### config.mk
export PLATFORM = asap7
export DESIGN_NAME = k_vtgen_p_flat
export DESIGN_NICKNAME = d
export VERILOG_FILES = /design/src/rtl/k_vtgen_p_if.sv /design/src/rtl/k_vtgen_p.sv /design/src/flat_wrapper.sv
export SDC_FILE = /design/constraint.sdc
export NUM_CORES = 1
export LEC_CHECK = 0
export ABC_AREA = 1
export BUFFER_PORTS_ARGS = -buffer_cell BUFx2_ASAP7_75t_R
export CORE_MARGIN = 1.2
export CORE_UTILIZATION = 23
export CORNER = TC
export DETAILED_ROUTE_END_ITERATION = 12
export GPL_TIMING_DRIVEN = 0
export PLACE_DENSITY_LB_ADDON = 0.12
export SLEW_MARGIN = 20
export SYNTH_ARGS = -nofsm -noshare
export SYNTH_HDL_FRONTEND = slang
export SYNTH_SLANG_ARGS = --single-unit
### constraint.sdc
# times in ps, capacitances in fF
create_clock -name PIN_CLK -period 555 [get_ports PIN_CLK]
set_input_delay 27.75 -clock PIN_CLK [delete_from_list [all_inputs] [get_ports PIN_CLK]]
set_output_delay 27.75 -clock PIN_CLK [all_outputs]
set_load 0.5 [all_outputs]
### src/rtl/k_vtgen_p_if.sv
// -----------------------------------------------------------------------------
// k_vtgen_p_if -- CPU register bus of the k_vtgen_p video timing generator.
//
// Signals:
//   PIN_CCS     chip select, active low            (master -> slave)
//   PIN_RW      1 = read, 0 = write                (master -> slave)
//   PIN_AB      5-bit register address             (master -> slave)
//   PIN_DB_IN   write data byte                    (master -> slave)
//   PIN_DB_OUT  read data byte, combinational      (slave  -> master)
//
// Modports: master = CPU side, slave = timing generator side.
// -----------------------------------------------------------------------------
interface k_vtgen_p_if;
    logic       PIN_CCS;
    logic       PIN_RW;
    logic [4:0] PIN_AB;
    logic [7:0] PIN_DB_IN;
    logic [7:0] PIN_DB_OUT;

    modport master (output PIN_CCS, PIN_RW, PIN_AB, PIN_DB_IN, input  PIN_DB_OUT);
    modport slave  (input  PIN_CCS, PIN_RW, PIN_AB, PIN_DB_IN, output PIN_DB_OUT);
endinterface

### src/rtl/k_vtgen_p.sv
// -----------------------------------------------------------------------------
// k_vtgen_p -- programmable CRTC: pixel-clock enable, H/V counters, windowed
// sync/blank outputs, optional interlace and NIRQ raster-line interrupts.
//
// Parameters: HW (H counter width), VW (V counter width), NIRQ (IRQ channels).
//
// Ports:
//   PIN_CLK, PIN_RESET     clock, synchronous active-high reset
//   cpu                    register bus (k_vtgen_p_if.slave)
//   PIN_PCE                pixel clock enable, one PIN_CLK wide
//   PIN_HCNT, PIN_VCNT     the H/V counters
//   PIN_NHSY, PIN_NVSY     H/V sync, active low
//   PIN_NHBK, PIN_NVBK     H/V blank, active low
//   PIN_NCBK, PIN_NCSY     composite blank / sync, active low
//   PIN_FIELD              current interlace field
//   PIN_INT                raster IRQs, active low
//
// Timing: counters advance on the clock where the divider matches DIV. Every
// sync/blank/IRQ pin is registered from the current counter state, so it
// shows the value belonging to the counters of the previous clock.
// -----------------------------------------------------------------------------
module k_vtgen_p #(
    parameter int HW   = 10,
    parameter int VW   = 9,
    parameter int NIRQ = 2
) (
    input  logic             PIN_CLK,
    input  logic             PIN_RESET,
    k_vtgen_p_if.slave       cpu,
    output logic             PIN_PCE,
    output logic [HW-1:0]    PIN_HCNT,
    output logic [VW-1:0]    PIN_VCNT,
    output logic             PIN_NHSY,
    output logic             PIN_NVSY,
    output logic             PIN_NHBK,
    output logic             PIN_NVBK,
    output logic             PIN_NCBK,
    output logic             PIN_NCSY,
    output logic             PIN_FIELD,
    output logic [NIRQ-1:0]  PIN_INT
);

    typedef logic [HW-1:0] h_t;
    typedef logic [VW-1:0] v_t;

    localparam h_t H_MAX = '1;
    localparam v_t V_MAX = '1;

    // Replace the lo or hi byte of a register; bits above its width drop out.
    function automatic h_t put_h(input h_t old, input logic hi, input logic [7:0] d);
        logic [15:0] w;
        w = 16'(old);
        if (hi) w[15:8] = d;
        else    w[7:0]  = d;
        return w[HW-1:0];
    endfunction

    function automatic v_t put_v(input v_t old, input logic hi, input logic [7:0] d);
        logic [15:0] w;
        w = 16'(old);
        if (hi) w[15:8] = d;
        else    w[7:0]  = d;
        return w[VW-1:0];
    endfunction

    // Window test; S > E wraps around the end of the line/frame, S == E is never active.
    function automatic logic win(input logic [15:0] c, input logic [15:0] s, input logic [15:0] e);
        if (s < e)      return (c >= s) && (c < e);
        else if (s > e) return (c >= s) || (c < e);
        else            return 1'b0;
    endfunction

    function automatic logic [7:0] byte_of(input logic [15:0] w, input logic hi);
        return hi ? w[15:8] : w[7:0];
    endfunction

    // Programmed registers
    h_t            htot, hbs, hbe, hss, hse;
    v_t            vtot, vbs, vbe, vss, vse;
    logic          en, ilace;
    logic [1:0]    div;
    logic [NIRQ-1:0] irq_mask, irq_stat;
    v_t            line_r [NIRQ];
    v_t            sh_v;
    h_t            sh_h;

    // Timing state
    h_t            hcnt;
    v_t            vcnt;
    logic          field;
    logic [1:0]    div_cnt;
    logic          vsync_st;

    // Bus decode
    logic          wr_en, rd_en;
    logic [4:0]    ab;
    logic [7:0]    d;
    assign wr_en = !cpu.PIN_CCS && !cpu.PIN_RW;
    assign rd_en = !cpu.PIN_CCS &&  cpu.PIN_RW;
    assign ab    = cpu.PIN_AB;
    assign d     = cpu.PIN_DB_IN;

    // Next-position and window logic
    logic            pce_i, h_wrap, v_wrap;
    h_t              hcnt_n;
    v_t              vcnt_n;
    logic            field_n;
    logic            hblank, hsync, vblank, vsync_eval, vs_point;
    logic [NIRQ-1:0] irq_set, irq_ack;

    always_comb begin
        // NOTE: every signal driven here gets a default first, so no path leaves
        // one unassigned and no latch is inferred.
        pce_i      = en && (div_cnt == div);
        h_wrap     = (hcnt == htot) || (hcnt == H_MAX);
        v_wrap     = (vcnt == vtot) || (vcnt == V_MAX);
        hcnt_n     = hcnt;
        vcnt_n     = vcnt;
        field_n    = field;
        irq_set    = '0;
        irq_ack    = '0;

        if (pce_i) begin
            hcnt_n = h_wrap ? '0 : hcnt + h_t'(1);
            if (h_wrap) begin
                vcnt_n = v_wrap ? '0 : vcnt + v_t'(1);
                if (v_wrap) field_n = ilace ? ~field : 1'b0;
            end
        end

        hblank     = win(16'(hcnt), 16'(hbs), 16'(hbe));
        hsync      = win(16'(hcnt), 16'(hss), 16'(hse));
        vblank     = win(16'(vcnt), 16'(vbs), 16'(vbe));
        // V sync is sampled once per line: at H=0, or mid-line in the odd
        // interlaced field so that field's sync starts half a line later.
        vsync_eval = win(16'(vcnt_n), 16'(vss), 16'(vse));
        vs_point   = pce_i && ((ilace && field_n) ? (hcnt_n == (htot >> 1)) : (hcnt_n == '0));

        for (int k = 0; k < NIRQ; k++) begin
            irq_set[k] = pce_i && irq_mask[k] && (hcnt_n == '0) && (vcnt_n == line_r[k]);
        end
        if (wr_en && (ab == 5'h16)) irq_ack = d[NIRQ-1:0];
    end

    // Register file, shadows and IRQ status
    always_ff @(posedge PIN_CLK) begin
        if (PIN_RESET) begin
            // NOTE: sequential state is assigned with <= only, so every register
            // samples the pre-edge values regardless of statement order.
            htot <= '0; hbs <= '0; hbe <= '0; hss <= '0; hse <= '0;
            vtot <= '0; vbs <= '0; vbe <= '0; vss <= '0; vse <= '0;
            en <= 1'b0; ilace <= 1'b0; div <= 2'd0;
            irq_mask <= '0; irq_stat <= '0;
            sh_v <= '0; sh_h <= '0;
            // NOTE: the LINE registers are a small array but must come out of
            // reset at 0 like every other register, so they are cleared here.
            for (int k = 0; k < NIRQ; k++) line_r[k] <= '0;
        end else begin
            if (wr_en) begin
                case (ab)
                    5'h00: htot <= put_h(htot, 1'b0, d);
                    5'h01: htot <= put_h(htot, 1'b1, d);
                    5'h02: hbs  <= put_h(hbs,  1'b0, d);
                    5'h03: hbs  <= put_h(hbs,  1'b1, d);
                    5'h04: hbe  <= put_h(hbe,  1'b0, d);
                    5'h05: hbe  <= put_h(hbe,  1'b1, d);
                    5'h06: hss  <= put_h(hss,  1'b0, d);
                    5'h07: hss  <= put_h(hss,  1'b1, d);
                    5'h08: hse  <= put_h(hse,  1'b0, d);
                    5'h09: hse  <= put_h(hse,  1'b1, d);
                    5'h0A: vtot <= put_v(vtot, 1'b0, d);
                    5'h0B: vtot <= put_v(vtot, 1'b1, d);
                    5'h0C: vbs  <= put_v(vbs,  1'b0, d);
                    5'h0D: vbs  <= put_v(vbs,  1'b1, d);
                    5'h0E: vbe  <= put_v(vbe,  1'b0, d);
                    5'h0F: vbe  <= put_v(vbe,  1'b1, d);
                    5'h10: vss  <= put_v(vss,  1'b0, d);
                    5'h11: vss  <= put_v(vss,  1'b1, d);
                    5'h12: vse  <= put_v(vse,  1'b0, d);
                    5'h13: vse  <= put_v(vse,  1'b1, d);
                    5'h14: begin
                        en    <= d[0];
                        ilace <= d[1];
                        div   <= d[3:2];
                    end
                    5'h15: irq_mask <= d[NIRQ-1:0];
                    default: ;
                endcase
                for (int k = 0; k < NIRQ; k++) begin
                    if (ab == 5'(24 + 2 * k)) line_r[k] <= put_v(line_r[k], 1'b0, d);
                    if (ab == 5'(25 + 2 * k)) line_r[k] <= put_v(line_r[k], 1'b1, d);
                end
            end

            // A new raster hit outranks an ack landing on the same clock.
            irq_stat <= (irq_stat & ~irq_ack) | irq_set;

            // Reading VCNT lo freezes both counters for the following byte reads.
            if (rd_en && (ab == 5'h00)) begin
                sh_v <= vcnt;
                sh_h <= hcnt;
            end
        end
    end

    // Divider, counters and field
    always_ff @(posedge PIN_CLK) begin
        if (PIN_RESET || !en) begin
            div_cnt  <= 2'd0;
            hcnt     <= '0;
            vcnt     <= '0;
            field    <= 1'b0;
            vsync_st <= 1'b0;
        end else begin
            div_cnt <= pce_i ? 2'd0 : div_cnt + 2'd1;
            hcnt    <= hcnt_n;
            vcnt    <= vcnt_n;
            field   <= field_n;
            if (vs_point) vsync_st <= vsync_eval;
        end
    end

    // Registered output pins
    always_ff @(posedge PIN_CLK) begin
        if (PIN_RESET) begin
            PIN_PCE  <= 1'b0;
            PIN_NHSY <= 1'b1;
            PIN_NVSY <= 1'b1;
            PIN_NHBK <= 1'b1;
            PIN_NVBK <= 1'b1;
            PIN_NCBK <= 1'b1;
            PIN_NCSY <= 1'b1;
            PIN_INT  <= '1;
        end else begin
            PIN_PCE  <= pce_i;
            PIN_NHSY <= ~(en & hsync);
            PIN_NVSY <= ~(en & vsync_st);
            PIN_NHBK <= ~(en & hblank);
            PIN_NVBK <= ~(en & vblank);
            PIN_NCBK <= ~(en & (hblank | vblank));
            PIN_NCSY <= ~(en & (hsync | vsync_st));
            PIN_INT  <= ~(irq_stat & irq_mask);
        end
    end

    assign PIN_HCNT  = hcnt;
    assign PIN_VCNT  = vcnt;
    assign PIN_FIELD = field;

    // Read mux
    logic [7:0] rd_data;
    always_comb begin
        rd_data = 8'h00;
        if (rd_en) begin
            case (ab)
                5'h00:   rd_data = byte_of(16'(vcnt), 1'b0);
                5'h01:   rd_data = byte_of(16'(sh_v), 1'b1);
                5'h02:   rd_data = byte_of(16'(sh_h), 1'b0);
                5'h03:   rd_data = byte_of(16'(sh_h), 1'b1);
                5'h04:   rd_data = 8'(irq_stat);
                5'h05:   rd_data = {5'b0, field, en & vblank, en & hblank};
                default: rd_data = 8'h00;
            endcase
        end
    end
    assign cpu.PIN_DB_OUT = rd_data;

endmodule
### src/flat_wrapper.sv
// flat-port wrapper written by rule: the top's interface ports become plain ports
module k_vtgen_p_flat 
#(
    parameter int HW   = 10,
    parameter int VW   = 9,
    parameter int NIRQ = 2
)
  (PIN_CLK, PIN_RESET, PIN_PCE, PIN_HCNT, PIN_VCNT, PIN_NHSY, PIN_NVSY, PIN_NHBK, PIN_NVBK, PIN_NCBK, PIN_NCSY, PIN_FIELD, PIN_INT, cpu_PIN_CCS, cpu_PIN_RW, cpu_PIN_AB, cpu_PIN_DB_IN, cpu_PIN_DB_OUT);
  k_vtgen_p_if cpu_i ();
  input  logic PIN_CLK;
  input  logic PIN_RESET;
  output logic PIN_PCE;
  output logic [HW-1:0] PIN_HCNT;
  output logic [VW-1:0] PIN_VCNT;
  output logic PIN_NHSY;
  output logic PIN_NVSY;
  output logic PIN_NHBK;
  output logic PIN_NVBK;
  output logic PIN_NCBK;
  output logic PIN_NCSY;
  output logic PIN_FIELD;
  output logic [NIRQ-1:0] PIN_INT;
  input wire logic [$bits(cpu_i.PIN_CCS)-1:0] cpu_PIN_CCS;
  input wire logic [$bits(cpu_i.PIN_RW)-1:0] cpu_PIN_RW;
  input wire logic [$bits(cpu_i.PIN_AB)-1:0] cpu_PIN_AB;
  input wire logic [$bits(cpu_i.PIN_DB_IN)-1:0] cpu_PIN_DB_IN;
  output wire logic [$bits(cpu_i.PIN_DB_OUT)-1:0] cpu_PIN_DB_OUT;
  assign cpu_i.PIN_CCS = cpu_PIN_CCS;
  assign cpu_i.PIN_RW = cpu_PIN_RW;
  assign cpu_i.PIN_AB = cpu_PIN_AB;
  assign cpu_i.PIN_DB_IN = cpu_PIN_DB_IN;
  assign cpu_PIN_DB_OUT = cpu_i.PIN_DB_OUT;
  k_vtgen_p #(.HW(HW), .VW(VW), .NIRQ(NIRQ)) u_core (.PIN_CLK(PIN_CLK), .PIN_RESET(PIN_RESET), .cpu(cpu_i), .PIN_PCE(PIN_PCE), .PIN_HCNT(PIN_HCNT), .PIN_VCNT(PIN_VCNT), .PIN_NHSY(PIN_NHSY), .PIN_NVSY(PIN_NVSY), .PIN_NHBK(PIN_NHBK), .PIN_NVBK(PIN_NVBK), .PIN_NCBK(PIN_NCBK), .PIN_NCSY(PIN_NCSY), .PIN_FIELD(PIN_FIELD), .PIN_INT(PIN_INT));
endmodule
Word-level counts from Yosys, hierarchy flattened
Memories as Yosys holds them, arrays and structs flattened.
Index checks and enable logic that the tools add are counted.
{"block": "word_totals", "register_bits": 154, "mem_bits_rw": 18, "mem_count": 1, "wordCells": 243, "romBits": 0, "latch_bits": 0}
{"block": "op_classes", "multipliers": 0, "addsub": 3, "n_div": 0, "bitwise": 44, "n_mux": 53, "shift": 0, "order_cmp": 16, "reduce_logical": 52, "eq_ne": 34}
{"name": "u_core.line_r", "depth": 2, "word_bits": 9, "rd": 2, "rd_ports_with_merged_regs": 0, "wr": 2, "line_no": "k_vtgen_p.sv:83", "text": "v_t line_r [NIRQ];"}
{"operator": "$pmux W10 S2", "count": 5}
{"operator": "$pmux W9 S2", "count": 5}
{"operator": "$mux W9", "count": 7}
{"operator": "$reduce_and A3 Y1", "count": 20}
{"operator": "$eq A5 B5 Y1 const B", "count": 11}
{"operator": "$pmux W8 S6", "count": 1}
{"operator": "$eq A5 B4 Y1 const B", "count": 8}
{"operator": "$lt A10 B10 Y1", "count": 4}
{"operator": "$lt A9 B9 Y1", "count": 4}
{"operator": "$mux W1", "count": 31}
{"operator": "$eq A9 B9 Y1", "count": 3}
{"operator": "$not A1 Y1", "count": 27}
{"operator": "$eq A5 B3 Y1 const B", "count": 4}
{"operator": "$ge A10 B10 Y1", "count": 2}
{"operator": "$gt A10 B10 Y1", "count": 2}
{"operator": "$mux W10", "count": 2}
{"operator": "$ge A9 B9 Y1", "count": 2}
{"operator": "$gt A9 B9 Y1", "count": 2}
{"operator": "$logic_and A1 B1 Y1", "count": 17}
{"operator": "$add A10 B1 Y10 const B", "count": 1}
{"operator": "$eq A10 B10 Y1", "count": 1}
{"operator": "$eq A10 B10 Y1 const B", "count": 1}
{"operator": "$eq A10 B9 Y1", "count": 1}
{"operator": "$eq A5 B2 Y1 const B", "count": 2}
{"operator": "other kinds (18)", "count": 39}

Longest topological paths before layout
Gate-level depths: netlist (run 1).
{"block": "depth", "depth_word": 9, "ltp_mapped": 18, "depth_no_buf": 16}

Worst setup path after synthesis (run 1)
No wires, ideal clock.
{"block": "synth_path", "path_type": "flip-flop to flip-flop", "from": "register u_core.div_cnt[0]", "to": "register u_core.vsync_st", "setup_time_ps": 20.8, "path_stages_with_launch": 14, "n_path_buf": 0, "t_required_ps": 534.2, "slack_ps": 161.7, "arrival_time_ps": 372.5, "path_cell_list": "DFFHQNx1 -> XNOR2x1 -> NAND3x2 -> NOR2x2 -> NAND2x2 -> NAND2x2 -> AND2x2 -> AOI21x1 -> XOR2x2 -> NAND2x2 -> NOR3x1 -> AOI21x1 -> AOI21x1 -> OAI21x1"}
{"block": "synth_via", "elab_chain_len": 7}
{"item": "start, declared", "line_no": "k_vtgen_p.sv:91", "text": "logic [1:0] div_cnt;"}
{"item": "start signal, assigned", "line_no": "k_vtgen_p.sv:215", "text": "div_cnt <= pce_i ? 2'd0 : div_cnt + 2'd1;"}
{"item": "$eq A2 B2 Y1 (*)", "line_no": "k_vtgen_p.sv:114", "text": "pce_i = en && (div_cnt == div);"}
{"item": "$logic_and A1 B1 Y1 (*)", "line_no": "k_vtgen_p.sv:114"}
{"item": "$mux W9", "line_no": "k_vtgen_p.sv:123", "text": "if (pce_i) begin"}
{"item": "$ge A9 B9 Y1 / $lt A9 B9 Y1 (equally long branches)", "line_no": "k_vtgen_p.sv:68, k_vtgen_p.sv:69"}
{"item": "$logic_or A1 B1 Y1", "line_no": "k_vtgen_p.sv:69", "text": "else if (s > e) return (c >= s) || (c < e);"}
{"item": "$mux W1", "line_no": "k_vtgen_p.sv:69"}
{"item": "$mux W1", "line_no": "k_vtgen_p.sv:68", "text": "if (s < e) return (c >= s) && (c < e);"}
{"item": "end signal, assigned", "line_no": "k_vtgen_p.sv:219", "text": "if (vs_point) vsync_st <= vsync_eval;"}
{"item": "end, declared", "line_no": "k_vtgen_p.sv:92", "text": "logic vsync_st;"}
Mark *: on every way between the ends. The rest lies on a longest branch, timed or not.
A chain may end at the register's enable or synchronous reset.

Worst setup path in the final report (run 1)
{"block": "layout_path", "from": "register u_core.div_cnt[0]", "to": "register u_core.irq_stat[0]"}
{"block": "layout_via", "elab_chain_len": 7}
{"item": "$eq A2 B2 Y1 (*)", "line_no": "k_vtgen_p.sv:114"}
{"item": "$logic_and A1 B1 Y1 (*)", "line_no": "k_vtgen_p.sv:114"}
{"item": "$mux W10", "line_no": "k_vtgen_p.sv:123"}
{"item": "$logic_not A10 Y1", "line_no": "k_vtgen_p.sv:140", "text": "irq_set[k] = pce_i && irq_mask[k] && (hcnt_n == '0) && (vcnt_n == line_r[k]);"}
{"item": "$logic_and A1 B1 Y1", "line_no": "k_vtgen_p.sv:140"}
{"item": "$logic_and A1 B1 Y1 (*)", "line_no": "k_vtgen_p.sv:140"}
{"item": "$or A2 B2 Y2 (*)", "line_no": "k_vtgen_p.sv:196", "text": "irq_stat <= (irq_stat & ~irq_ack) | irq_set;"}
{"item": "end signal, assigned", "line_no": "k_vtgen_p.sv:196"}
{"item": "end, declared", "line_no": "k_vtgen_p.sv:82", "text": "logic [NIRQ-1:0] irq_mask, irq_stat;"}
Marks and branches as above.

==> results of run 1 <==
==> power by group through the flow <==
stage | Combinational (W) | Clock, W | Sequential, W
finish | 0.0000548 | 0.000382 | 0.000358
global route | 0.0000582 | 0.000400 | 0.000357
CTS | 0.0000556 | 0.000389 | 0.000358
detailed placement | 0.0000548 | 0 | 0.000368
global placement | 0.0000549 | 0 | 0.000368
floorplan | 0.0000397 | 0 | 0.000367
==> routing by layer <==
layer | vias to the layer above | routed length [µm] | share of wire
M1 | 4561 | - | -
M2 | 6761 | 2290 | 0.45
M3 | 364 | 2490 | 0.49
M4 | 57 | 211 | 0.042
M5 | 0 | 71 | 0.014
M6 | 0 | 0 | 0
M7 | - | 0 | 0
==> final cells by class <==
cell class / count / area (µm²) / share of cell area
multi-input cells: 896 / 96.8 / 0.545
clock inverters: 4 / 0.292 / 0.00164
inverters: 219 / 9.83 / 0.0553
flip-flops and latches: 164 / 47.8 / 0.269
repair buffers: 58 / 4.23 / 0.0238
well taps: 243 / 7.09 / 0.0399
plain buffers: 55 / 5.55 / 0.0313
clock buffers: 25 / 6.11 / 0.0344
==> per-stage QoR <==
step,setup slack [ps],utilization,hold WS (ps)
finish,88.1,0.258,6.44
global placement,87.9,0.248,51.7
CTS,80.6,0.258,0.158
floorplan,162,-,37.0
detailed placement,91.2,0.248,52.3
global route,67.0,0.258,3.94
==> critical path, delay by kind of cell, from the launching register on <==
kind / cells / cell delay [ps]
AOI/OAI and AO/OA: 2 / 45
and+or+nand+nor: 7 / 191
DFF: 1 / 70
buffers and inverters: 1 / 35
xor gates and xnor gates: 2 / 92
==> state kept, by name, indices dropped and copies added, names as in the netlist, 10 cells and up <==
name and count:
u_core.line_r 18, u_core.hbs 10, u_core.sh_h 10, u_core.hss 10
u_core.hse 10, u_core.htot 10, u_core.PIN_HCNT 10, u_core.hbe 10
==> worst min-delay path by stage <==
stage,start,to,slack [ps],cells past startpoint
3_5_place_dp,u_core.sh_h[0],u_core.sh_h[0],52,1
6_report,cpu_PIN_DB_IN[4],u_core.vbe[4],6,2
5_1_grt,cpu_PIN_DB_IN[5],u_core.vss[5],4,3
2_1_floorplan,cpu_PIN_DB_IN[2],u_core.vtot[2],37,2
3_3_place_gp,u_core.sh_h[0],u_core.sh_h[0],52,1
4_1_cts,cpu_PIN_DB_IN[7],u_core.hbs[7],0.2,4
==> cell families (layout without fill, tap and decap cells) <==
| group | count (synthesis) | after routing | share of synthesized area |
|---|---|---|---|
| flops | 164 | 164 | 0.299 |
| simple gates | 424 | 424 | 0.256 |
| compound gates | 397 | 397 | 0.274 |
| buf+inv | 274 | 361 | 0.0962 |
| xor+xnor | 63 | 63 | 0.0649 |
| fa+ha+maj | 12 | 12 | 0.00984 |
==> placed cells by master, fill, tap and decap left out, types with 8 or more instances in the layout <==
| cell | Yosys | final |
|---|---|---|
| AND2x2 | 48 | 48 |
| AND3x1 | 38 | 38 |
| AO21x1 | 112 | 112 |
| AO22x1 | 20 | 20 |
| AOI21x1 | 48 | 48 |
| AOI22x1 | 18 | 18 |
| BUFx16f | 0 | 16 |
| BUFx2 | 35 | 98 |
| BUFx6f | 14 | 14 |
| DFFHQNx1 | 164 | 164 |
| INVx1 | 210 | 210 |
| MAJx2 | 12 | 12 |
| NAND2x1 | 118 | 118 |
| NAND2x2 | 11 | 11 |
| NAND3x1 | 18 | 18 |
| NOR2x1 | 126 | 126 |
| NOR2x2 | 9 | 9 |
| OA211x2 | 87 | 87 |
| OA21x2 | 38 | 38 |
| OAI21x1 | 50 | 50 |
| OAI22x1 | 9 | 9 |
| OR3x1 | 27 | 27 |
| OR4x1 | 8 | 8 |
| XNOR2x1 | 12 | 12 |
| XNOR2x2 | 8 | 8 |
| XOR2x2 | 36 | 36 |
==> flow_metrics.py, run 1 <==
metrics = {
    "critical_path": {
        "reg2regPathDepth": 12,
        "cp.arrival_ps": 531,
        "worstSetupStartpoint": "u_core.div_cnt[0]",
        "slowest_delay_ps": 70,
        "slowest_stage": "DFFHQNx1",
        "startpoint_type": "register",
        "worst-setup-path-type": "reg2reg",
        "worstPathCellList": "XOR2x2 > NOR3x2 > NAND2x1 > NOR2x2 > NOR2x2 > BUFx6f > OA21x2 > NOR2x1 > XOR2x2 > AND4x1 > NAND3x1 > AOI21x1",
        "crit_end": "u_core.irq_stat[0]",
        "endpoint_kind": "register",
        "r2r_start": "u_core.div_cnt[0]",
        "path_max_fanout": 10,
        "r2r_setup_slack_ps": 88,
        "r2r_end": "u_core.irq_stat[0]",
        "required_ps": 619,
    },
    "sta": {
        "max_freq_mhz": 2140,
        "skew_ps": 6.50,
        "finalCritPeriodShare": 0.841,
        "finalSetupTns_ps": 0,
        "rsz0062_at_grt": "false",
        "maxSlewHeadroom": 0.657,
        "drv_slew": 0,
        "min_period_ps": 467,
        "hold_violations": 0,
        "setup_viol": 0,
        "worstMarginPinSlew_ps": 110,
    },
    "cts": {
        "clock_latency_ps": 83,
        "cts_tree": "done",
        "cts_root_buf": "BUFx8",
        "clockBufferDepth": 2,
        "ctsHoldBuffers": 6,
        "htree_levels": 4,
        "cts.repair.resized": 0,
        "path_clk_slew_ps": 14,
        "postCtsSetupBuffers": 0,
        "cts_buffers": 17,
        "cts_sinks": 164,
    },
    "power": {
        "sw_frac_of_total": 0.240,
        "p_switching_w": 0.000191,
        "max-vdd-ir-drop_uv": 2870,
        "p_seq_frac": 0.450,
        "clock_power_share": 0.481,
        "power_density_mw_per_mm2": 4470,
        "p_int_w": 0.000603,
        "finalPower_w": 0.000794,
        "power_frac_comb": 0.069,
        "p_leak_nw": 191,
    },
    "floorplanning": {
        "start_util": 0.232,
        "num_rows": 97,
        "die_w_um": 28.8,
        "core_area_um2": 689,
        "ioPinCount": 54,
        "die_h_um": 28.8,
        "die_area_um2": 828,
    },
    "logic_synthesis": {
        "yosysSeqAreaShare": 0.299,
        "synth_seq_cells": 164,
        "synth.area.top_cells": "DFFHQNx1 30%, NOR2x1 6.9%, NAND2x1 6.5%",
        "synth-async-reset-ratio": 0,
        "synth.distinct_cells": 42,
        "netlist.area_leader.share": 0.299,
        "mappedNetlistNets": 1351,
        "yosys_most_used_dff": "DFFHQNx1",
        "synth_commonest_cells": "210 x INVx1, 164 x DFFHQNx1, 126 x NOR2x1, 118 x NAND2x1, 112 x AO21x1",
        "syn_area_um2": 160,
        "syn_avg_cell_area_um2": 0.120,
        "yosysMostFrequentCell": "INVx1",
        "synth_warnings": 1,
        "synth_top_area_cell": "DFFHQNx1",
        "synthCells": 1334,
    },
    "grt": {
        "grt_max_degree": 17,
        "globalRoute.totalOverflow": 0,
        "grt_usage": 0.0736,
        "grt_pass1_wl_mm": 7.06,
        "grt_use_m3": 0.150,
        "use_m2": 0.178,
        "globalRoutem4Util": 0.0138,
        "top_usage_layer": "M2",
        "grt_pass1_vias": 10400,
    },
    "final_layout": {
        "instances_no_fill": 1664,
        "syn_to_final_growth_pct": 11.1,
        "final_nets": 1428,
        "finalInstanceArea_um2": 178,
        "diodes": 0,
        "fillerInstances": 3259,
        "drive_gt1_frac": 0.288,
    },
    "hold_path": {
        "hold_path.class": "in2reg",
    },
    "placed_design": {
        "dp_hpwl_mm": 4.01,
        "gp_congestion": 0.564,
        "dp.cells": 1628,
        "placed_cell_area_um2": 171,
        "port_buffers": 51,
    },
    "drt": {
        "drtPass1Iterations": 4,
        "num_vias": 11700,
        "ant_nets": 0,
        "routedWlPerCell_um": 3.04,
        "wl_mm": 5.07,
        "drtIter0Drc": 236,
        "vias_per_cell": 7.06,
        "drc_errors": 0,
    },
    "run_status": {
        "status": "finished, final reports clean",
    },
    "flow_run": {
        "max-cap-violations": 0,
    },
}
No activity file was read; power rests on OpenSTA's default activity.
==> inputs of run 2 (changes only) <==
==> constraint.sdc (replaced) <==
# times in ps, capacitances in fF
create_clock -name PIN_CLK -period 420 [get_ports PIN_CLK]
set_input_delay 21 -clock PIN_CLK [delete_from_list [all_inputs] [get_ports PIN_CLK]]
set_output_delay 21 -clock PIN_CLK [all_outputs]
set_load 0.5 [all_outputs]
==> run 2 against run 1 <==
- the run now ends with setup timing unresolved
- clock power rose by 32%
- hold slack improved by 2.0 ps
- wire length up 1.9%
- maximum frequency grew 11%
- flip-flop and latch count unchanged
- cell area increased by 4.6%
- die area unchanged
- global-route usage rose by 0.11 points
- setup slack worse by 89 ps
- non-clock buffer count up 76
- largest cell class unchanged
==> flow_metrics.py, run 2 (synthesis results as in run 1) <==
metrics = {
    "run_status": {
        "status": "finished, violations left",
        "violations": "setup timing",
    },
    "sta": {
        "min_period_ps": 421,
        "maxSlewHeadroom": 0.725,
        "skew_ps": 6.44,
        "hold_violations": 0,
        "drv_slew": 0,
        "worst_hold_slack_ps": 8.42,
        "finalWorstSetupSlack_ps": -0.996,
        "finalCritPeriodShare": 1.00,
        "worstMarginPinSlew_ps": 88.0,
        "setup_viol": 2,
        "rsz0062_at_grt": "true",
        "max_freq_mhz": 2380,
    },
    "hold_path": {
        "hold_path.class": "in2reg",
    },
    "critical_path": {
        "cp_num_buf_inv": 2,
        "slowest_delay_ps": 67,
        "cp.arrival_ps": 494,
        "crit_family": "simple AND/OR/NAND/NOR gates",
        "required_ps": 493,
        "path_max_fanout": 5,
        "worst-setup-path-type": "reg2reg",
        "path_common_cell": "NAND2x2",
        "startpoint_type": "register",
        "endpoint_kind": "register",
        "worstPathCellList": "XNOR2x1 > NAND3x2 > NOR2x2 > NAND2x2 > NAND2x2 > BUFx3 > BUFx3 > NOR2x2 > XNOR2x2 > NOR2x1 > NAND2x1 > NOR2x1 > NAND2x2 > AO21x1 > NAND2x1 > OAI21x1",
        "slowest_stage": "DFFHQNx1",
    },
    "placed_design": {
        "placed_cell_area_um2": 171,
        "port_buffers": 51,
        "gp_congestion": 0.564,
        "dp_hpwl_mm": 4.01,
    },
    "floorplanning": {
        "ioPinCount": 54,
        "start_util": 0.232,
        "die_area_um2": 828,
        "num_rows": 97,
        "die_w_um": 28.8,
        "core_area_um2": 689,
        "die_h_um": 28.8,
    },
    "cts": {
        "cts_buffers": 17,
        "cts_sinks": 164,
        "clockBufferDepth": 2,
        "clock_latency_ps": 83,
        "cts_root_buf": "BUFx8",
        "path_clk_slew_ps": 13,
        "cts_tree": "done",
        "htree_levels": 4,
    },
    "power": {
        "power_density_mw_per_mm2": 5660,
        "sw_frac_of_total": 0.240,
        "p_int_w": 0.000799,
        "p_seq_frac": 0.449,
        "p_leak_nw": 210,
        "power_frac_comb": 0.072,
        "clock_power_share": 0.479,
        "p_switching_w": 0.000253,
        "max-vdd-ir-drop_uv": 3800,
    },
    "final_layout": {
        "final_cell_mix": "200 x INVx1, 162 x DFFHQNx1, 119 x NOR2x1, 112 x NAND2x1, 112 x AO21x1",
        "largest_register_ffs": 18,
        "final_common_cell": "INVx1",
        "multi_input_area_um2": 97.5,
        "final_nets": 1504,
        "fillerInstances": 3333,
        "finalInstanceArea_um2": 186,
        "drive_gt1_frac": 0.341,
        "diodes": 0,
        "ff_latch_area_um2": 47.9,
        "syn_to_final_growth_pct": 16.2,
        "top_register": "u_core.line_r",
    },
    "drt": {
        "vias_per_cell": 6.97,
        "routedWlPerCell_um": 2.97,
        "num_vias": 12100,
        "drtPass1Iterations": 4,
        "ant_nets": 0,
        "wl_mm": 5.16,
        "drc_errors": 0,
        "drtIter0Drc": 237,
    },
    "grt": {
        "grt_max_degree": 17,
        "grt_usage": 0.0747,
        "grt_pass1_vias": 10600,
        "grt_pass1_wl_mm": 7.16,
        "globalRoute.totalOverflow": 0,
    },
    "flow_run": {
        "max-cap-violations": 0,
    },
}
-- run 2: changes by cell type in the layout (fill, tap and decap cells not counted), moves of 7 or more --
cell	delta
BUFx3	+61
BUFx6f	+10
INVx1	-10
NOR2x1	-7
NOR2x2	+7
-- run 2: per-stage QoR --
stage                     cells  TNS [ps]  worst slack (ps)  total power, W  utilization
after floorplan            1334         0              26.7        0.000538            -
after global placement     1628      -127             -47.1        0.000558        0.248
after detailed placement   1628      -118             -43.8        0.000558        0.248
after CTS                  1709     -25.2             -11.7         0.00106        0.265
after global routing       1740     -71.7             -18.6         0.00108        0.270
final                      1740     -1.30            -0.996         0.00105        0.270
-- run 2: worst paths after layout --
| check | from | endpoint | slack, ps | depth (start not counted) |
|---|---|---|---|---|
| max | u_core.div_cnt[0] | u_core.vsync_st | -1 | 16 |
| min | cpu_PIN_AB[1] | u_core.line_r[1][8] | 8 | 4 |
| max reg2reg | u_core.div_cnt[0] | u_core.vsync_st | -1 | 16 |
| min reg2reg | u_core.sh_h[0] | u_core.sh_h[0] | 53 | 1 |
-- run 2: cell type report --
type                       count  area share
multi-input combinational    896       0.525
sequential                   164       0.257
timing repair buffer         134      0.0613
inverter                     219      0.0545
tap                          243      0.0381
clock buffer                  25      0.0329
buffer                        55      0.0297
clock inverter                 4     0.00157
-- run 2: power by group through the flow --
stage | sequential, W | combinational [W] | clock [W]
floorplan | 0.000485 | 0.0000524 | 0
global placement | 0.000486 | 0.0000725 | 0
detailed placement | 0.000486 | 0.0000723 | 0
CTS | 0.000473 | 0.0000760 | 0.000514
global route | 0.000472 | 0.0000801 | 0.000529
finish | 0.000472 | 0.0000756 | 0.000504
-- run 2: worst reg2reg max path, delay by kind of cell (launching register included) --
family | cells | stage delay [ps]
simple gates | 10 | 187
xor+xnor | 2 | 74
flops | 1 | 67
buf+inv | 2 | 44
compound gates | 2 | 41
-- run 2: what timing repair did --
action / CTS / global route
endpoints found under the hold margin: 15 / 0
setup buffers: 39 / 31
gates resized for setup: 18 / 23
hold buffers: 13 / 0
pin swaps: 18 / 36
setup endpoints to repair: 5 / 5
-- run 2: per-layer routing --
layer,routed length (µm),track usage
M2,2310,0.181
M3,2540,0.153
M4,232,0.0130
M5,71,0.0145
M6,0,0
M7,0,0
==> inputs of run 3 (changes only) <==
--- a/config.mk
+++ b/config.mk
@@ -5,13 +5,12 @@
 export SDC_FILE = /design/constraint.sdc
 export NUM_CORES = 1
 export LEC_CHECK = 0
-export ABC_AREA = 1
 export BUFFER_PORTS_ARGS = -buffer_cell BUFx2_ASAP7_75t_R
 export CORE_MARGIN = 1.2
 export CORE_UTILIZATION = 23
 export CORNER = TC
 export DETAILED_ROUTE_END_ITERATION = 12
-export GPL_TIMING_DRIVEN = 0
+export HOLD_SLACK_MARGIN = 8.0
 export PLACE_DENSITY_LB_ADDON = 0.12
 export SLEW_MARGIN = 20
 export SYNTH_ARGS = -nofsm -noshare
==> run 3 against run 2 <==
- the run still ends with setup timing unresolved
- maximum frequency decreased by 13%
- setup slack got worse by 65 ps
- power increased by 3.9%
- count of clock-buffer cells in the layout decreased by 4
- combinational power decreased by 4.8%
- via count decreased by 5.7%
- synthesized cell count decreased by 13%
- hold slack improved by 5.9 ps
- critical path type is now reg2out
- critical endpoint is now cpu_PIN_DB_OUT[1]
==> flow_metrics.py, run 3 <==
metrics = {
    "run_status": {
        "status": "finished, violations left",
        "violations": "setup timing",
    },
    "logic_synthesis": {
        "syn_avg_cell_area_um2": 0.127,
        "synth-xor-area-share": 0.0912,
        "synth_comb_area_leader": "compound AO/OA/AOI/OAI gates",
        "synth-async-reset-ratio": 0,
        "synth_commonest_cells": "164 x DFFHQNx1, 122 x INVx1, 102 x NAND2x1, 93 x OA211x2, 68 x BUFx2",
        "yosysMostFrequentCell": "DFFHQNx1",
        "mappedNetlistNets": 1182,
        "synth_seq_cells": 164,
        "synth_warnings": 1,
        "yosysSeqAreaShare": 0.323,
        "synth_top_area_cell": "DFFHQNx1",
        "synthCells": 1165,
        "synth.distinct_cells": 42,
        "synth.area.top_cells": "DFFHQNx1 32%, OA211x2 7.3%, XNOR2x2 6.1%",
        "synth_fa_ha_area_frac": 0.0443,
        "synth-simple-area-share": 0.221,
        "netlist.area_leader.share": 0.323,
        "synth-compound-area-share": 0.242,
        "yosys_most_used_dff": "DFFHQNx1",
        "syn_area_um2": 148,
    },
    "power": {
        "p_leak_nw": 203,
        "p_seq_frac": 0.432,
        "power_frac_comb": 0.066,
        "power_density_mw_per_mm2": 6270,
        "p_switching_w": 0.000275,
        "max-vdd-ir-drop_uv": 2930,
        "sw_frac_of_total": 0.252,
        "p_int_w": 0.000817,
        "finalPower_w": 0.00109,
        "clock_power_share": 0.502,
    },
    "critical_path": {
        "cp.arrival_ps": 465,
        "startpoint_type": "register",
        "r2r_start": "u_core.PIN_HCNT[2]",
        "r2r_end": "u_core.vsync_st",
        "r2r_setup_slack_ps": -53,
        "required_ps": 399,
        "path_max_fanout": 3,
        "reg2regPathDepth": 12,
        "endpoint_kind": "primary output",
        "worst-setup-path-type": "reg2out",
    },
    "cts": {
        "clock_latency_ps": 84,
        "cts_root_buf": "BUFx8",
        "htree_levels": 4,
        "path_clk_slew_ps": 15,
        "cts_sinks": 164,
        "cts_tree": "done",
        "cts_buffers": 17,
        "clockBufferDepth": 2,
    },
    "sta": {
        "worstMarginPinSlew_ps": 157,
        "finalWorstSetupSlack_ps": -66.1,
        "max_freq_mhz": 2060,
        "rsz0062_at_grt": "true",
        "hold_violations": 0,
        "skew_ps": 6.84,
        "maxSlewHeadroom": 0.510,
        "min_period_ps": 486,
        "finalCritPeriodShare": 1.16,
        "setup_viol": 5,
        "drv_slew": 0,
    },
    "grt": {
        "grt_pass1_vias": 9978,
        "grt_max_degree": 97,
        "grt_pass1_wl_mm": 6.70,
        "grt_usage": 0.0748,
        "globalRoute.totalOverflow": 0,
    },
    "hold_path": {
        "hold_path_end": "u_core.line_r[0][8]",
        "hold_path.class": "in2reg",
        "hold_depth": 2,
        "holdCritStartpoint": "cpu_PIN_DB_IN[0]",
    },
    "drt": {
        "wl_m2_mm": 2.20,
        "drtPass1Iterations": 4,
        "wl_mm": 4.79,
        "routedWlPerCell_um": 3.07,
        "wl_m4_um": 220,
        "m3_length_mm": 2.29,
        "drc_errors": 0,
        "ant_nets": 0,
        "drtIter0Drc": 229,
        "vias_per_cell": 7.34,
        "num_vias": 11400,
    },
    "final_layout": {
        "drive_gt1_frac": 0.468,
        "fin_util": 0.274,
        "instances_no_fill": 1558,
        "largest_register_ffs": 18,
        "fillerInstances": 2978,
        "diodes": 0,
        "final_common_cell": "DFFHQNx1",
        "syn_to_final_growth_pct": 17.6,
        "final_nets": 1329,
        "final_cell_mix": "164 x DFFHQNx1, 136 x BUFx3, 118 x INVx1, 102 x NAND2x1, 93 x OA211x2",
        "top_register": "u_core.line_r",
    },
    "floorplanning": {
        "num_rows": 93,
        "die_w_um": 27.8,
        "start_util": 0.233,
        "core_area_um2": 636,
        "ioPinCount": 54,
        "die_h_um": 27.8,
        "die_area_um2": 772,
    },
    "placed_design": {
        "dp_hpwl_mm": 3.56,
        "port_buffers": 53,
        "gp_congestion": 0.574,
        "dp.cells": 1497,
    },
    "flow_run": {
        "max-cap-violations": 0,
    },
}
[run 3: changes by cell type in the layout (fill, tap and decap cells not counted), moves of 30 or more]
| cell | change |
|---|---|
| INVx1 | -82 |
| BUFx2 | -42 |
| BUFx3 | +74 |
| XNOR2x2 | +48 |
| MAJx2 | +38 |
| NOR2x1 | -73 |
| AOI21x1 | -41 |
| OAI21x1 | -30 |
| AO21x1 | -55 |
[run 3: metal layers]
| layer | track usage | vias to the layer above | share of wire |
|---|---|---|---|
| M1 | - | 4335 | - |
| M2 | 0.184 | 6617 | 0.46 |
| M3 | 0.147 | 426 | 0.48 |
| M4 | 0.0174 | 59 | 0.046 |
| M5 | 0.0148 | 0 | 0.017 |
| M6 | 0 | 0 | 0 |
| M7 | 0 | - | 0 |
[run 3: repair_timing]
action	in CTS	in global routing
setup endpoints to repair	9	5
pin swaps	23	17
hold buffers	10	0
setup buffers	12	7
gates cloned	0	0
hold endpoints to repair	53	0
resized for setup	15	4
[run 3: stage by stage]
step / hold WS, ps / setup TNS, ps / worst slack, ps / area (µm²)
after global placement: 54.4 / -237 / -55.7 / 164
after detailed placement: 54.5 / -241 / -59.6 / 164
after floorplan: 39.5 / -145 / -57.5 / 148
after global routing: 12.0 / -355 / -89.9 / 174
final: 14.4 / -274 / -66.1 / 174
after CTS: 9.56 / -307 / -80.7 / 174
[run 3: how the worst max path moves through the flow]
| stage | to | cells past startpoint | startpoint | slack [ps] |
|---|---|---|---|---|
| 2_1_floorplan | u_core.vsync_st | 12 | u_core.div_cnt[0] | -57 |
| 4_1_cts | cpu_PIN_DB_OUT[1] | 13 | u_core.PIN_VCNT[1] | -81 |
| 5_1_grt | cpu_PIN_DB_OUT[1] | 13 | u_core.PIN_VCNT[1] | -90 |
| 3_3_place_gp | u_core.irq_stat[0] | 11 | u_core.div[1] | -56 |
| 3_5_place_dp | u_core.vsync_st | 12 | u_core.div[1] | -60 |
| 6_report | cpu_PIN_DB_OUT[1] | 13 | u_core.PIN_VCNT[1] | -66 |
[run 3: cell families after synthesis]
group,after synthesis
AO/OA/AOI/OAI,301
XOR/XNOR,84
adder cells (fa/ha/maj),50
buffers and inverters,202
flip-flops,164
AND/OR/NAND/NOR,364
[run 3: power groups by stage]
stage          registers (W)  logic [W]  clock network (W)
2_1_floorplan       0.000485  0.0000543                  0
3_3_place_gp        0.000485  0.0000707                  0
3_5_place_dp        0.000485  0.0000704                  0
4_1_cts             0.000472  0.0000723           0.000557
5_1_grt             0.000471  0.0000760           0.000575
6_report            0.000472  0.0000720           0.000549
[run 3: critical path, cell delays in order, from the launching register on]
cell and delay, ps:
DFFHQNx1 58, BUFx3 26, BUFx6f 17, AO22x1 23
AO22x1 25, AO22x1 26, MAJx2 26, MAJx2 25
MAJx2 26, MAJx2 29, MAJx2 33, OA31x2 26
AOI21x1 16, BUFx3 22
[run 3: final cells by class]
cell class	instances	area [µm²]	area share
multi-input cells	799	88.9	0.510
flip-flops and latches	164	47.8	0.274
repair buffers	208	17.9	0.103
well taps	233	6.79	0.0390
clock buffers	21	6.04	0.0346
inverters	122	5.44	0.0312
clock inverters	11	1.30	0.00745
